File: src/rtl/mpmc9_pkg.sv
// Shared types and helpers for the mpmc9 read-cache fill path.
package mpmc9_pkg;

  localparam int MPMC9_NCH = 8;

  typedef enum logic [2:0] {IDLE, REQ, WAIT, FILL, ACK} fill_state_t;

  function automatic logic [27:0] line_of(input logic [31:0] adr);
    return adr[31:4];
  endfunction

endpackage

File: src/rtl/mpmc9_rr_arb.sv
// Combinational round-robin pick: first requester at or after the rr pointer.
module mpmc9_rr_arb
  import mpmc9_pkg::*;
#(
  parameter int NCH  = MPMC9_NCH,
  parameter int IDXW = $clog2(NCH)
) (
  input  logic [NCH-1:0]  req,
  input  logic [IDXW-1:0] rr,
  output logic [IDXW-1:0] gnt_idx,
  output logic            any_req
);

  localparam logic [IDXW:0] NCH_W = (IDXW+1)'(NCH);

  logic [IDXW:0] cand;
  logic          found;

  always_comb begin
    gnt_idx = '0;
    found   = 1'b0;
    cand    = '0;
    for (int i = 0; i < NCH; i++) begin
      cand = {1'b0, rr} + (IDXW+1)'(i);
      if (cand >= NCH_W) cand = cand - NCH_W;
      if (!found && req[cand[IDXW-1:0]]) begin
        found   = 1'b1;
        gnt_idx = cand[IDXW-1:0];
      end
    end
  end

  assign any_req = |req;

endmodule

File: src/rtl/mpmc9_cache_fill.sv
// Cache fill controller: arbitrates line misses, fetches lines from memory,
// writes them into the shared read cache and invalidates lines hit by writes.
//
// state | meaning
// IDLE  | no fetch in flight; arbitrate pending misses
// REQ   | mem_rd_req held until mem_rd_gnt
// WAIT  | waiting for mem_rd_valid, timeout counter running
// FILL  | decide: write the line, or refetch if a snoop made it stale
// ACK   | cwr on the bus; acknowledge the channel, advance rr
module mpmc9_cache_fill
  import mpmc9_pkg::*;
#(
  parameter int NCH = MPMC9_NCH,
  parameter int TMO = 255
) (
  input  logic              clk,
  input  logic              rst,
  input  logic [NCH-1:0]    miss_req,
  input  logic [NCH*32-1:0] miss_adr,
  output logic [NCH-1:0]    miss_ack,
  input  logic              snp_wr,
  input  logic [31:0]       snp_adr,
  output logic              mem_rd_req,
  output logic [31:0]       mem_rd_adr,
  input  logic              mem_rd_gnt,
  input  logic              mem_rd_valid,
  input  logic [127:0]      mem_rd_dat,
  output logic              cwr,
  output logic              cinv,
  output logic [31:0]       cadr,
  output logic [127:0]      cdat,
  output logic              busy,
  output logic              tmo_err
);

  localparam int IDXW = $clog2(NCH);
  localparam int TW   = $clog2(TMO + 1);
  localparam logic [TW-1:0]   TMO_LAST = TW'(TMO - 1);
  localparam logic [IDXW-1:0] LAST_CH  = IDXW'(NCH - 1);

  fill_state_t     state_q, state_d;
  logic [IDXW-1:0] rr_q, rr_d;
  logic [IDXW-1:0] gch_q, gch_d;
  logic [27:0]     line_q, line_d;
  logic            stale_q, stale_d;
  logic [TW-1:0]   timer_q, timer_d;
  logic [127:0]    dat_q, dat_d;
  logic            snp_pend_q, snp_pend_d;
  logic [27:0]     snp_line_q, snp_line_d;
  logic [NCH-1:0]  miss_ack_q, miss_ack_d;
  logic            mem_rd_req_q, mem_rd_req_d;
  logic            cwr_q, cwr_d;
  logic            cinv_q, cinv_d;
  logic [31:0]     cadr_q, cadr_d;
  logic [127:0]    cdat_q, cdat_d;
  logic            busy_q, busy_d;
  logic            tmo_err_q, tmo_err_d;

  logic [31:0]     ch_adr [NCH];
  logic [NCH-1:0]  req_elig;
  logic [IDXW-1:0] arb_idx;
  logic            arb_any;
  logic            snp_hit;

  for (genvar n = 0; n < NCH; n++) begin : g_adr
    assign ch_adr[n] = miss_adr[n*32 +: 32];
  end

  // The channel being acked still shows its request this cycle; keep it out
  // of arbitration so it is not refetched before it can drop the request.
  assign req_elig = miss_req & ~miss_ack_q;

  mpmc9_rr_arb #(.NCH(NCH)) u_arb (
    .req     (req_elig),
    .rr      (rr_q),
    .gnt_idx (arb_idx),
    .any_req (arb_any)
  );

  assign snp_hit = snp_wr && (line_of(snp_adr) == line_q);

  always_comb begin
    state_d      = state_q;
    rr_d         = rr_q;
    gch_d        = gch_q;
    line_d       = line_q;
    stale_d      = stale_q;
    timer_d      = timer_q;
    dat_d        = dat_q;
    snp_pend_d   = 1'b0;
    snp_line_d   = snp_line_q;
    miss_ack_d   = '0;
    mem_rd_req_d = mem_rd_req_q;
    cwr_d        = 1'b0;
    cinv_d       = 1'b0;
    cadr_d       = cadr_q;
    cdat_d       = cdat_q;
    tmo_err_d    = 1'b0;

    case (state_q)
      IDLE: begin
        if (arb_any) begin
          gch_d        = arb_idx;
          line_d       = line_of(ch_adr[arb_idx]);
          stale_d      = 1'b0;
          mem_rd_req_d = 1'b1;
          state_d      = REQ;
        end
      end
      REQ: begin
        if (snp_hit) stale_d = 1'b1;
        if (mem_rd_req_q && mem_rd_gnt) begin
          mem_rd_req_d = 1'b0;
          timer_d      = '0;
          state_d      = WAIT;
        end
      end
      WAIT: begin
        if (snp_hit) stale_d = 1'b1;
        if (mem_rd_valid) begin
          dat_d   = mem_rd_dat;
          state_d = FILL;
        end else if (timer_q == TMO_LAST) begin
          tmo_err_d = 1'b1;
          state_d   = IDLE;
        end else begin
          timer_d = timer_q + 1'b1;
        end
      end
      FILL: begin
        if (stale_q || snp_hit) begin
          stale_d      = 1'b0;
          mem_rd_req_d = 1'b1;
          state_d      = REQ;
        end else begin
          cwr_d   = 1'b1;
          cadr_d  = {line_q, 4'h0};
          cdat_d  = dat_q;
          state_d = ACK;
        end
      end
      ACK: begin
        miss_ack_d[gch_q] = miss_req[gch_q];
        rr_d    = (gch_q == LAST_CH) ? '0 : gch_q + 1'b1;
        state_d = IDLE;
      end
      default: state_d = IDLE;
    endcase

    // Invalidates share cadr with the line write, so a snoop that lands on a
    // cwr slot is parked for one cycle.
    if (snp_pend_q) begin
      cinv_d = 1'b1;
      cadr_d = {snp_line_q, 4'h0};
    end
    if (snp_wr) begin
      if (cwr_d || snp_pend_q) begin
        snp_pend_d = 1'b1;
        snp_line_d = line_of(snp_adr);
      end else begin
        cinv_d = 1'b1;
        cadr_d = {line_of(snp_adr), 4'h0};
      end
    end

    busy_d = (state_d != IDLE);
  end

  always_ff @(posedge clk or posedge rst) begin
    if (rst) begin
      state_q      <= IDLE;
      rr_q         <= '0;
      gch_q        <= '0;
      line_q       <= '0;
      stale_q      <= 1'b0;
      timer_q      <= '0;
      dat_q        <= '0;
      snp_pend_q   <= 1'b0;
      snp_line_q   <= '0;
      miss_ack_q   <= '0;
      mem_rd_req_q <= 1'b0;
      cwr_q        <= 1'b0;
      cinv_q       <= 1'b0;
      cadr_q       <= '0;
      cdat_q       <= '0;
      busy_q       <= 1'b0;
      tmo_err_q    <= 1'b0;
    end else begin
      state_q      <= state_d;
      rr_q         <= rr_d;
      gch_q        <= gch_d;
      line_q       <= line_d;
      stale_q      <= stale_d;
      timer_q      <= timer_d;
      dat_q        <= dat_d;
      snp_pend_q   <= snp_pend_d;
      snp_line_q   <= snp_line_d;
      miss_ack_q   <= miss_ack_d;
      mem_rd_req_q <= mem_rd_req_d;
      cwr_q        <= cwr_d;
      cinv_q       <= cinv_d;
      cadr_q       <= cadr_d;
      cdat_q       <= cdat_d;
      busy_q       <= busy_d;
      tmo_err_q    <= tmo_err_d;
    end
  end

  assign miss_ack   = miss_ack_q;
  assign mem_rd_req = mem_rd_req_q;
  assign mem_rd_adr = {line_q, 4'h0};
  assign cwr        = cwr_q;
  assign cinv       = cinv_q;
  assign cadr       = cadr_q;
  assign cdat       = cdat_q;
  assign busy       = busy_q;
  assign tmo_err    = tmo_err_q;

  // A parked snoop always drains next cycle because a line write is never
  // followed directly by another.
  a_pend_drains: assert property (@(posedge clk) disable iff (rst)
    snp_pend_q |-> !cwr_d);
  a_cwr_cinv_excl: assert property (@(posedge clk) disable iff (rst)
    !(cwr_q && cinv_q));

endmodule

File: config.mk
export PLATFORM = ihp-sg13g2
export DESIGN_NAME = mpmc9_cache_fill
export DESIGN_NICKNAME = d
export VERILOG_FILES = /design/src/rtl/mpmc9_pkg.sv /design/src/rtl/mpmc9_rr_arb.sv /design/src/rtl/mpmc9_cache_fill.sv
export SDC_FILE = /design/constraint.sdc
export NUM_CORES = 1
export LEC_CHECK = 0
export BUFFER_PORTS_ARGS = -buffer_cell sg13g2_buf_1
export CAP_MARGIN = 20
export CORE_MARGIN = 25
export CORE_UTILIZATION = 47
export CTS_CLUSTER_SIZE = 8
export DETAILED_ROUTE_END_ITERATION = 16
export PLACE_DENSITY = 0.78
export SLEW_MARGIN = 20
export SYNTH_ARGS = -nofsm -noshare
export SYNTH_HDL_FRONTEND = slang
export SYNTH_SLANG_ARGS = --single-unit
File: constraint.sdc
create_clock -name clk -period 8.2 [get_ports clk]
set_input_delay 1.64 -clock clk [delete_from_list [all_inputs] [get_ports clk]]
set_output_delay 1.64 -clock clk [all_outputs]
set_load 0.01 [all_outputs]
**Word level (Yosys, flattened, before mapping)**

Index checks and enable logic that the tools add are counted.
W data, S select, Z words.

- Register bits: 376
- Word-level logic and storage cells: 185
- Output and inout bits: 205
- Bits of input ports: 429

- Eq/ne operators: 13
- $add $sub $neg: 17
- Order comparisons: 19
- Bitwise gates (word level): 5
- Reduce and logical (&&, ||, !) cells: 33
- Mux-type cells: 81

Operator list:

| cell | count |
|---|---|
| $mux W32 | 7 |
| $bmux W32 S3 | 1 |
| $mux W3 | 22 |
| $lt A3 B4 Y1 const B | 9 |
| $mux W1 | 33 |
| $ge A4 B4 Y1 const B | 8 |
| $mux W8 | 4 |
| $eq A28 B28 Y1 | 1 |
| $bmux W1 S3 | 9 |
| $sub A3 B1 Y3 const B | 8 |
| $add A3 B3 Y4 const B | 4 |
| $and A8 B8 Y8 | 2 |
| $pmux W8 S2 | 1 |
| $pmux W3 S4 | 1 |
| $reduce_and A4 Y1 | 3 |
| $logic_and A1 B1 Y1 | 10 |
| $ne A2 B2 Y1 const B | 5 |
| $reduce_bool A3 Y1 | 3 |
| $add A3 B2 Y4 const B | 2 |
| $add A8 B1 Y8 const B | 1 |
| $eq A8 B8 Y1 const B | 1 |
| $not A8 Y8 | 1 |
| $reduce_and A2 Y1 | 4 |
| $reduce_or A8 Y1 | 1 |
| other kinds (17) | 27 |

**Depth between registers and ports, before layout**

Gate-level depths: netlist of run 1.

- Depth in word-level cells: 30
- Depth in mapped cells: 16
- Depth with buffers taken out: 11

**Modules after synthesis**

A second synthesis of run 1 with hierarchy kept.

- Cells, all modules: 1407
- Area, all modules: 32282.2 µm²

Modules (own cells, without submodules):

| module | area an instance (µm²) | times used | sequential area each (µm²) | cells each |
|---|---|---|---|---|
| mpmc9_cache_fill | 30792.9 | 1 | 18370.8 | 1281 |
| mpmc9_rr_arb | 1489.4 | 1 | 0.0 | 126 |

**Worst setup path after synthesis of run 1**

No wires, ideal clock.

- Kind: in2reg
- From: in miss_req[4]
- To: reg line_q[10]
- Required time: 8078 ps
- Setup time: 122 ps
- Path buffers: 3
- Stages: 13
- Setup slack: 4902 ps
- Arrival: 3176 ps
- Path through: nor2b_1 -> mux2_1 -> mux4_1 -> a21o_1 -> nor4_2 -> o21ai_1 -> a22oi_1 -> buf_4 -> buf_16 -> buf_16 -> mux4_1 -> mux2_1 -> mux2_1

- Cells in the longest elaborated chain, start to end: 29
- Elaborated cells on any way between the ends: 52
- Those cells by class: mux (34); bitwise (2); reduce/logical (16)

RTL lines:

| what | RTL line | text |
|---|---|---|
| start: declaration | mpmc9_cache_fill.sv:18 | `input logic [NCH-1:0] miss_req,` |
| $and A8 B8 Y8 * | mpmc9_cache_fill.sv:71 | `assign req_elig = miss_req & ~miss_ack_q;` |
| $bmux W1 S3 | mpmc9_rr_arb.sv:26 | `if (!found && req[cand[IDXW-1:0]]) begin` |
| $mux W1 (not written as such) | mpmc9_rr_arb.sv:26 |  |
| $mux W1 | mpmc9_rr_arb.sv:26 |  |
| $logic_not A1 Y1 | mpmc9_rr_arb.sv:26 |  |
| $logic_and A1 B1 Y1 | mpmc9_rr_arb.sv:26 |  |
| $mux W1 | mpmc9_rr_arb.sv:26 |  |
| $logic_not A1 Y1 | mpmc9_rr_arb.sv:26 |  |
| [12 not listed] | -- |  |
| $logic_and A1 B1 Y1 | mpmc9_rr_arb.sv:26 |  |
| $mux W1 | mpmc9_rr_arb.sv:26 |  |
| $logic_not A1 Y1 | mpmc9_rr_arb.sv:26 |  |
| $logic_and A1 B1 Y1 | mpmc9_rr_arb.sv:26 |  |
| $mux W3 | mpmc9_rr_arb.sv:26 |  |
| $not A3 Y4 (not written as such) | mpmc9_cache_fill.sv:104 | `line_d = line_of(ch_adr[arb_idx]);` |
| $bmux W32 S3 | mpmc9_cache_fill.sv:104 |  |
| $mux W32 (not written as such) (2 in a row) | mpmc9_cache_fill.sv:104 |  |
| end signal: assignment | mpmc9_cache_fill.sv:192 | `line_q <= line_d;` |
| end: declaration | mpmc9_cache_fill.sv:44 | `logic [27:0] line_q, line_d;` |

Every way passes the cells marked *; elsewhere a longest branch is shown, timed or not. The select of a mux whose other input is x is not followed.
A chain may end at the register's enable or synchronous reset.

**Worst setup path in the final report of run 1**

- From: in miss_req[4]
- To: reg line_q[19]

The elaborated chain is that of the path after synthesis.

==> results of run 1 <==
## final timing paths
| path | start | end | slack [ns] | depth (start not counted) |
|---|---|---|---|---|
| max in group asynchronous | rst | cadr[18] | 4.77 | 10 |
| hold reg to reg | cadr[2] | cadr[2] | 0.27 | 1 |
| hold / removal | cadr[2] | cadr[2] | 0.27 | 1 |
| setup / recovery | miss_req[4] | line_q[19] | 3.99 | 14 |
| min in group asynchronous | rst | cdat[22] | 1.84 | 3 |
| setup reg to reg | rr_q[0] | line_q[19] | 4.75 | 14 |
## state kept, by name, indices dropped and copies added, names as in the netlist, 2 cells and up
signal,cells
cdat,128
dat_q,128
cadr,32
line_q,28
snp_line_q,28
miss_ack,8
timer_q,8
gch_q,3
rr_q,3
state_q,2
## worst max-delay path, cell delays in order
cell and delay [ns]:
sg13g2_buf_1 0.08, sg13g2_nand2b_1 0.10, sg13g2_mux2_1 0.19, sg13g2_mux4_1 0.29, sg13g2_nand2_2 0.10, sg13g2_nor3_2 0.13, sg13g2_a221oi_1 0.11, sg13g2_nand3_1 0.20
sg13g2_buf_1 0.32, sg13g2_buf_1 0.34, sg13g2_buf_1 0.36, sg13g2_mux4_1 0.32, sg13g2_mux2_1 0.12, sg13g2_mux2_1 0.11
## logic make-up after synthesis
group,count (synthesis),synth area share [%]
multiplexers,420,27.8
flip-flops,375,56.9
AND/OR/NAND/NOR,193,5.73
AO/OA/AOI/OAI,131,4.11
buffers and inverters,107,3.86
XOR/XNOR,36,1.62
other,1,0.0225
## layer usage
layer,global-route usage (%),wire length (um)
Metal4,0.566,2220
Metal2,24.9,40400
Metal5,0,0
Metal3,18.0,39300
## area by class of cell
class	instances	area, um^2	area share (%)
Clock buffer	57	2390	6.13
Clock inverter	1	5.44	0.0140
Inverter	9	61.7	0.158
Multi-Input combinational cell	780	12700	32.5
Sequential cell	375	18400	47.1
Tie cell	4	29.0	0.0744
Timing Repair Buffer	756	5490	14.1
## cell usage in the layout, fill, tap and decap left out, types with 4 or more instances in the layout
master,netlist,final
sg13g2_a21o_1,31,31
sg13g2_nand2b_1,12,12
sg13g2_and2_1,8,8
sg13g2_nor2b_1,14,14
sg13g2_tielo,1,4
sg13g2_buf_1,67,756
sg13g2_nor3_1,5,5
sg13g2_o21ai_1,50,50
sg13g2_a22oi_1,8,8
sg13g2_nand2_1,44,44
sg13g2_inv_1,8,9
sg13g2_and3_1,34,34
sg13g2_buf_8,0,9
sg13g2_dfrbpq_1,375,375
sg13g2_a21oi_1,40,40
sg13g2_nor4_1,4,4
sg13g2_and4_1,5,5
sg13g2_mux4_1,67,67
sg13g2_nand4_1,12,12
sg13g2_nand3_1,21,21
sg13g2_xnor2_1,29,29
sg13g2_xor2_1,7,7
sg13g2_nor2_1,26,26
sg13g2_mux2_1,351,351
sg13g2_buf_16,10,48
## report_power, final
part	switching (mW)	internal, mW
Clock	0.512	0.927
Combinational	1.21	1.69
Sequential	0.347	3.67
Total	2.07	6.29
## stage by stage
step                cells  instance area [um^2]
global placement     1924                 36600
CTS                  1982                 39000
global route         1982                 39000
detailed placement   1924                 36600
finish               1982                 39000
floorplan            1266                 32300
==> results.txt, run 1 <==
The flow ran to the end, and the final reports show no timing, DRC or antenna violations. The area growth from synthesis to layout is 20.8%. Hold repair after CTS inserted 0 buffers. The first-pass GRT wire length is 116000 um. The average wire per cell in the routed design is 41.3 um.

Post-CTS timing repair inserted 0 buffers for setup. The clock latency at the later pin of the worst-skew pair is 0.33 ns. The number of endpoints failing setup at the final stage is 0. The ratio of total power to cell area is 214 nW/um^2. Of all nets on the critical path, the largest fanout is 8. The number of DRC markers after the initial detailed-route iteration is 697. Before antenna repair, the detailed router went through 5 iterations. The top cell type by total area after synthesis is sg13g2_dfrbpq_1. The prevailing post-synth register cell is sg13g2_dfrbpq_1. The count of state elements after synthesis is 375. In this run the remaining antenna-violating nets after routing total 0. Once layout is complete, the utilization of the core stands at 58.0%. The minimum clock period after layout is 4.21 ns. The floorplan die height came out at 312 um. The measured slew at the worst slew-check pin is 0.514 ns. The synthesized area divided by synthesized cell count is 25.6 um^2. The synthesized netlist occupies a cell area of 32300 um^2. The initial cell density of the core came out at 48.0%. After technology mapping, the gate count stands at 1263. The number of gates resized after CTS was 0.

Measured along the x axis, the die boundary spans 312 um. After layout, the design draws a total of 8.36 mW. The number of buffers between clock root and the deepest sink came out at 3. For this run, the number of Yosys warnings is 1. The placeable core region came out at 67200 um^2. STA classifies the critical path startpoint as an input port. The fill cell total of the finished layout is 3219. Ranked by total cell area, the synthesized netlist is headed by sg13g2_dfrbpq_1 57%, sg13g2_mux2_1 20%, sg13g2_mux4_1 7.9%. In the routed design, unresolved DRC markers number 0. The via count of the first global-routing pass is 14084. STA classifies the critical path endpoint as a register.

Detailed placement finished with a half-perimeter wire length of 69000 um. The clock transition at the registers of the reported paths is 0.03 ns. The arrival time at the worst endpoint is 4.42 ns. The worst slew slack as a fraction of its limit came out at 79.5%.

The max-fanout violation count is 0. The data required time of the critical path came out at 8.41 ns. The highest clock rate is 238 MHz.

The number of max-cap violations came out at 0. The layout cell share with drive strength beyond 1 came out at 3.38%. The most used standard cell by instance count after synthesis is sg13g2_dfrbpq_1. The setup slack at placement is 3.70 ns.

The cell at the root of the clock tree is sg13g2_buf_8. The share of the clock period used by the worst path after layout came out at 51.3%. The worst path meets setup with 3.99 ns of slack. The final number of hold-violating endpoints is 0. Global routing used 10.7% of the available tracks across all layers. The accumulated negative setup slack came out at 0 ns.

In this run the tool buffered the top-level ports with 593 buffer cells. The total clock sinks is 375. The final RePlAce weighted congestion is 0.721.

The number of tapcells came out at 0. After floorplanning, the core was divided into 68 placement rows. The total wire length is 82000 um.

During I/O placement, the number of pins put on the boundary was 634. VDD sags by at most 0.00242 V. The number of antenna violations at the first check in global routing came out at 2.

Summed over all cells, the static leakage comes to 2070 nW. TritonCTS built the clock tree. The clock buffer count from CTS came out at 56. For the final database, setup skew stands at 0.0126 ns. The number of nets in the layout came out at 2411. The number of antenna diodes in the final layout is 0. The total via count after detailed routing is 12815. The post-synthesis cell type count is 35. The path type of the worst setup path is input port to register. The via density per instance came out at 6.47.

The tightest hold path in the finished design has a slack of 0.270 ns. CTS built an H-tree with a depth of 3. The area fraction of the dominant cell type after synthesis came out at 56.9%. Summed over all layers, the global routing overflow is 0.

The number of pins exceeding their max-slew limit in the final report is 0. Sorting the synthesized cells by how often they occur yields 375 x sg13g2_dfrbpq_1, 351 x sg13g2_mux2_1, 67 x sg13g2_buf_1, 67 x sg13g2_mux4_1, 50 x sg13g2_o21ai_1. Setup repair after global routing left no endpoint under its margin. The min-delay analysis places its worst path in the category register to register. The sequential-to-total area share from yosys stat came out at 56.9%. The die outline area came out at 97400 um^2. The largest net degree at the start of global routing came out at 9.
No activity file was read; power rests on OpenSTA's default activity.
==> run 2: changes to the inputs <==
--- a/config.mk
+++ b/config.mk
@@ -5,6 +5,7 @@
 export SDC_FILE = /design/constraint.sdc
 export NUM_CORES = 1
 export LEC_CHECK = 0
+export ABC_AREA = 1
 export BUFFER_PORTS_ARGS = -buffer_cell sg13g2_buf_1
 export CAP_MARGIN = 20
 export CORE_MARGIN = 25
==> constraint.sdc (replaced) <==
create_clock -name clk -period 3.6 [get_ports clk]
set_input_delay 0.72 -clock clk [delete_from_list [all_inputs] [get_ports clk]]
set_output_delay 0.72 -clock clk [all_outputs]
set_load 0.01 [all_outputs]
==> run 2 against run 1 <==
Synthesized cell count increased by 49%. Cell count increased by 33%. Routed wire length increased by 12%. Critical path depth increased by 9. Core utilization decreased by 0.73 points. First-iteration DRC count increased by 70%. Clock skew decreased by 0.0057 ns. Global-route usage increased by 0.90 points. Sequential share of layout area decreased by 1.6 points. Worst hold slack improved by 0.00069 ns. Flip-flop and latch count unchanged. Critical endpoint is now line_q[5].
==> results.txt, run 2 <==
The data required time of the critical path is 3.81 ns. For this run, the number of Yosys warnings is 1. Once routing completed, OpenROAD measured the worst setup slack at 0.669 ns. The maximum cell stage delay along the critical path came out at 0.27 ns. The via count of the first global-routing pass came out at 16934. No sink is reached through more buffers than the 3 on the longest clock path. The netlist uses 31 different library cells.

The sequential-to-total area share from yosys stat is 54.7%. The number of I/O port buffers is 593. The most numerous cell type found on the critical path is sg13g2_nand2_1.

Measured against its own limit, the worst slew margin works out to 83.4%. The number of standard-cell rows in the floorplan is 70. In the layout the commonest cells are 807 x sg13g2_buf_1, 386 x sg13g2_nand2_1, 375 x sg13g2_dfrbpq_1.

Once the floorplan was initialized, standard cells occupied 47.6% of the core. After detailed routing, the number of remaining DRC violations is 0. The total via count after detailed routing came out at 16392. The number of pins exceeding their max-slew limit in the final report is 0. The count of instances resized after the clock tree is built is 0. The number of max-cap violations came out at 0.

The clock buffer count from CTS came out at 56. The cell count after synthesis came out at 1887. Wires add up to 92000 um. The die outline area is 101000 um^2. The average instance in the mapped netlist occupies 17.8 um^2. The CTS tree is done. Clock skew on the completed layout was measured at 0.00690 ns.

The maximum level of the CTS H-tree is 3. CTS placed an instance of sg13g2_buf_8 at the clock tree root. The setup slack at placement came out at 0.390 ns. The total track usage is 11.6%. The highest clock rate is 341 MHz. After filler insertion, the fill cell instance count of the layout stands at 3646. STA classifies the critical path startpoint as an input port. CTS saw 375 sinks. The number of tapcells came out at 0. The clock transition at the registers of the reported paths came out at 0.02 ns. The final number of hold-violating endpoints came out at 0. The count of buffering cells on the critical path with inverters included came out at 5. The area growth from synthesis to layout is 20.3%. The final critical path takes up 81.4% of the cycle. For the final routed database, the setup TNS stands at 0 ns.

The HPWL reported at the end of detailed placement came out at 77400 um. The placeable core region is 70500 um^2. After clock tree synthesis, the setup repair step added 0 buffers. The final RePlAce weighted congestion came out at 0.647. For the worst setup path, the data arrival time is 3.14 ns. The utilization after layout came out at 57.3%.

After synthesis the netlist holds a flip-flop and latch count of 375. The largest net degree at the start of global routing is 9. The number of I/O pins is 634. The max-fanout violation count came out at 0.

After the first detailed-routing iteration, the DRC count stood at 1187. After the last flow step, the layout net total stands at 3061. The via density per instance is 6.23. The number of hold buffers added after CTS was 0.

The measured slew at the worst slew-check pin is 0.417 ns. The residual antenna-violating net count after detailed routing is 0. Ranked by instance count, the synthesized netlist is headed by 386 x sg13g2_nand2_1, 375 x sg13g2_dfrbpq_1, 287 x sg13g2_nand3_1. The number of antenna diodes in the final layout is 0. The biggest area contributor in the post-synthesis netlist is sg13g2_dfrbpq_1. The floorplan die height came out at 317 um. Setup repair after global routing left no endpoint under its margin. The average wire per cell in the routed design came out at 35.0 um. The area fraction of the dominant cell type after synthesis is 54.7%.

The path type of the worst setup path is input port to register. The minimum clock period after layout came out at 2.93 ns. The total overflow left after global routing is 0. For this run, the leading register cell type out of synthesis is sg13g2_dfrbpq_1.

The number of antenna violations at the first check in global routing is 1. Among cell families on the critical path, the largest total delay comes from simple AND/OR/NAND/NOR gates. Leaving out fill and tap cells, the most frequent cell in the layout is sg13g2_buf_1. The endpoint type of the worst setup path is a register. The run finished with clean final reports. Sorting the synthesized cells by area gives the leading types as sg13g2_dfrbpq_1 55%, sg13g2_mux2_1 13%, sg13g2_nand2_1 8.3%. The number of endpoints failing setup at the final stage is 0. The first-pass GRT wire length is 135000 um. The number of detailed-routing iterations run before antenna repair came out at 5.

Among all cell types in the netlist, the one instantiated most often is sg13g2_nand2_1. In this run the cell area of the synthesized design comes to 33600 um^2. Walking the worst path, the cells encountered are buf_1, inv_1, nor2_1, nand2_1, nand3_1, nand3_1, nand2_1, nor2_2, nand2_1, nand2_1, nor2_1, nand2_1, nor2_1, nand2_2, buf_1, buf_1, buf_1, nand2_1, nand3_1, nand3_1, nand2_1, nand2_1, nand2_1. The min-delay analysis places its worst path in the category register to register. The largest individual stage delay along the critical path comes from the cell sg13g2_nand2_2. In the final layout, the share of cells above drive strength 1 is 3.38%. In this run the worst path has a maximum fanout of 8. The die is 317 um wide.

The clock latency at the later pin of the worst-skew pair is 0.32 ns.
==> run 2: kinds of logic after synthesis <==
logic type	Yosys count	synth area share [%]
buf+inv	261	6.78
mux	242	13.1
simple gates	869	21.1
flops	375	54.7
compound gates	127	3.73
other cells	1	0.0216
xor+xnor	12	0.519
==> run 2: path summary, 6_finish.rpt <==
kind	end	slack, ns	from	depth (start not counted)
max	line_q[5]	0.67	miss_req[6]	23
min	cadr[0]	0.27	cadr[0]	1
max reg2reg	line_q[5]	0.68	rr_q[0]	18
min reg2reg	cadr[0]	0.27	cadr[0]	1
max in group asynchronous	line_q[20]	1.90	rst	6
min in group asynchronous	dat_q[13]	0.85	rst	3
==> run 2: stage by stage <==
stage | instance area (um^2) | hold slack (ns) | std cells
3_3_place_gp | 38000 | 0.264 | 2574
4_1_cts | 40400 | 0.273 | 2632
5_1_grt | 40400 | 0.280 | 2632
3_5_place_dp | 38000 | 0.266 | 2574
6_report | 40400 | 0.271 | 2632
2_1_floorplan | 33600 | 0.272 | 1890
==> run 2: area by class of cell <==
cell class	instances	area, um^2	area share [%]
clock buffer	57	2390	5.92
clock inverter	1	5.44	0.0135
inverter	134	767	1.90
multi-input combinational	1250	12900	32.0
sequential	375	18400	45.5
tie	4	29.0	0.0719
timing repair buffer	811	5900	14.6
==> run 2: routing by layer <==
metal   wire, um  track usage (%)  up-vias
Metal1         -                -     8111
Metal2     44900             27.6     7736
Metal3     42800             19.0      531
Metal4      4220            0.650       14
Metal5        72                0        -
Power of run 2 is not shown: default switching activity piles up to over one toggle a cycle in this logic, so the estimate is an artifact.
==> run 3: changes to the inputs <==
--- a/config.mk
+++ b/config.mk
@@ -9,10 +9,10 @@
 export BUFFER_PORTS_ARGS = -buffer_cell sg13g2_buf_1
 export CAP_MARGIN = 20
 export CORE_MARGIN = 25
-export CORE_UTILIZATION = 47
+export CORE_UTILIZATION = 53
 export CTS_CLUSTER_SIZE = 8
 export DETAILED_ROUTE_END_ITERATION = 16
-export PLACE_DENSITY = 0.78
+export PLACE_DENSITY = 0.83
 export SLEW_MARGIN = 20
 export SYNTH_ARGS = -nofsm -noshare
 export SYNTH_HDL_FRONTEND = slang
==> constraint.sdc (replaced) <==
create_clock -name clk -period 2.9 [get_ports clk]
set_input_delay 0.58 -clock clk [delete_from_list [all_inputs] [get_ports clk]]
set_output_delay 0.58 -clock clk [all_outputs]
set_load 0.01 [all_outputs]
==> run 3 against run 2 <==
Count of clock-buffer cells in the layout unchanged. Global-route usage up 1.4 points. Highest routed layer unchanged. Critical path depth unchanged. Cell area up 0.62%. Clock skew up 0.0030 ns. Sequential share of layout area down 0.28 points. Flip-flop and latch count unchanged. First-iteration DRC count down 1.9%. Register-to-register slack worse by 0.35 ns. Routed wire length up 0.69%.
==> results.txt, run 3 (same netlist as run 2, synthesis figures left out) <==
The fill cell total of the finished layout came out at 2842. The element type at the critical path start is a register. In the layout the commonest cells are 807 x sg13g2_buf_1, 386 x sg13g2_nand2_1, 375 x sg13g2_dfrbpq_1. The length of routed Metal4 wiring is 4740 um. The number of buffers between clock root and the deepest sink came out at 3. STA classifies the critical path endpoint as a register. The number of antenna violations at the first check in global routing came out at 0. The total global routing overflow is 0. The initial cell density of the core is 53.6%. The width of the die is 302 um. The number of endpoints failing setup at the final stage came out at 0.

The wire length on Metal3 came out at 42700 um. The maximum cell stage delay along the critical path came out at 0.25 ns. The total track usage is 12.9%.

Setup repair after global routing left no endpoint under its margin. The HPWL reported at the end of detailed placement is 75900 um. The number of I/O port buffers came out at 593.

For the pin with the worst max-slew slack, the measured transition is 0.371 ns. The signal on the critical path passes through buf_1, inv_1, nand2_1, nand3_1, nand2_1, nand3_1, nand2_1, nor2_2, nand2_1, nand2_1, nor2_1, nand2_1, nor2_1, buf_1, buf_1, buf_1, buf_1, nand3_1, nand3_1, nand3_1, nand2_1, nand2_1, nand2_1. The count of cells in the finished layout, fillers not included, comes to 2655. The number of tapcells is 0. For the worst flop-to-flop path, the logic depth is 23. The floorplan step defined a core boundary enclosing 62600 um^2. The floorplan has 66 rows.

The via count of the first global-routing pass is 16938. On the critical path the largest part of the delay comes from simple AND/OR/NAND/NOR gates. The library cell used most frequently in the layout, excluding fill and tap cells, is sg13g2_buf_1. The first global-routing pass estimated 134000 um of wire. The total wire length came out at 92600 um. Subtracting the final worst setup slack from the clock period gives 2.57 ns. The maximum fanout encountered on the critical timing path is 8. The number of I/O pins is 634. The via density per instance came out at 6.30. The highest clock rate is 390 MHz.

The total via count after detailed routing is 16733. After clock tree synthesis, the clock-pin slew on the worst setup and hold paths is 0.03 ns. The maximum level of the CTS H-tree came out at 3. The count of buffering cells on the critical path with inverters included came out at 6.

The area growth from synthesis to layout came out at 21.0%. The min-delay analysis places its worst path in the category register to register. The floorplan step defined a die boundary enclosing 91000 um^2. The total clock sinks is 375. The detail route stage leaves a number of antenna-violating nets equal to 0. The setup slack at placement is 0.110 ns. Once the clock tree was built, the resizer swapped 0 gates to a different size. Buffers inserted to repair hold after CTS numbered 0.

Routability-driven placement finished with a final weighted congestion of 0.655. The cell at the root of the clock tree is sg13g2_buf_8. In this run the tightest slew margin relative to its limit is 85.2%.

By startpoint and endpoint, the worst setup path is classified as register to register. The top routing layer in use is Metal5. The clock buffer count from CTS came out at 56.

After detailed routing, the average wire length per cell comes to 34.9 um. Counting instances, the worst hold path has a depth of 1. The number of placed instances with taps included came out at 2593.

The arrival time at the worst endpoint is 2.77 ns. The number of pins exceeding their max-slew limit in the final report is 0. The layout cell share with drive strength beyond 1 came out at 4.18%. TritonCTS built the clock tree. Clock latency on the worst-skew pair, taken at its later pin, is 0.32 ns.

The share of the clock period used by the worst path after layout came out at 88.5%. The critical path depth in cells came out at 23. In the final design database the tool counted 3083 nets.

The max-fanout violation count was 0. The final routed DRC violation total is 0. The Metal2 layer wirelength in the final routing came out at 45200 um. By instance count, the cell type seen most on the critical path is sg13g2_nand2_1. Among all stages on the critical path, the largest delay is contributed by sg13g2_dfrbpq_1. The run finished with clean final reports.

The least setup slack across all paths after layout came out at 0.335 ns. The number of detailed-routing iterations run before antenna repair came out at 5. In the final timing run, aggregate negative setup slack is 0 ns.

The final number of hold-violating endpoints was 0. The number of DRC markers after the initial detailed-route iteration is 1165. The largest net degree at the start of global routing came out at 9. Max-cap violations in this run came to 0. The floorplan die height came out at 302 um. The worst clock skew on the final layout came out at 0.00985 ns.

On the final layout, the worst hold slack is 0.275 ns. The data required time of the critical path is 3.10 ns.
-- run 3: changes by cell type in the layout (fill, tap and decap cells not counted), sizes merged --
cell / before / now
antennanp: 0 / 1
buf: 868 / 890
-- run 3: routing by layer --
metal	vias to the layer above	track usage [%]
Metal1	8147	-
Metal2	7932	31.4
Metal4	7	0.582
Metal5	-	0
Metal3	647	20.9
-- run 3: cell type report --
class	count	area, um^2	area share [%]
diodes	1	5.44	0.0134
clock buffers	57	2390	5.88
clock inverters	1	5.44	0.0134
inverters	134	767	1.89
multi-input cells	1250	12900	31.8
flip-flops and latches	375	18400	45.2
tie cells	4	29.0	0.0715
repair buffers	833	6150	15.1
-- run 3: worst register-to-register path, stage by stage (launching register included) --
cell and delay [ns]:
sg13g2_dfrbpq_1 0.25, sg13g2_buf_1 0.14, sg13g2_inv_1 0.13, sg13g2_nand2_1 0.06, sg13g2_nand3_1 0.07, sg13g2_nand2_1 0.05, sg13g2_nand3_1 0.12, sg13g2_nand2_1 0.12
sg13g2_nor2_2 0.08, sg13g2_nand2_1 0.05, sg13g2_nand2_1 0.05, sg13g2_nor2_1 0.06, sg13g2_nand2_1 0.05, sg13g2_nor2_1 0.09, sg13g2_buf_1 0.18, sg13g2_buf_1 0.17
sg13g2_buf_1 0.17, sg13g2_buf_1 0.19, sg13g2_nand3_1 0.11, sg13g2_nand3_1 0.07, sg13g2_nand3_1 0.08, sg13g2_nand2_1 0.06, sg13g2_nand2_1 0.06, sg13g2_nand2_1 0.04
-- run 3: per-stage QoR --
stage,cell area (um^2),utilization [%]
final,40600,64.9
after global routing,40600,64.9
after CTS,40600,64.8
after detailed placement,38200,61.0
after global placement,38200,61.0
after floorplan,33600,-
-- run 3: worst paths after layout --
kind / start / to / slack, ns
max in group asynchronous: rst / gch_q[1] / 1.54
worst min register to register: cadr[1] / cadr[1] / 0.28
worst max register to register: rr_q[1] / line_q[17] / 0.33
min in group asynchronous: rst / dat_q[56] / 0.70
worst max-delay path: rr_q[1] / line_q[17] / 0.33
worst min-delay path: cadr[1] / cadr[1] / 0.28
-- run 3: timing repair --
action	4_1_cts	5_1_grt
endpoints found under the setup margin	0	3
setup buffers	0	3
endpoints found under the hold margin	0	0
Power of run 3 is left out for the same reason.
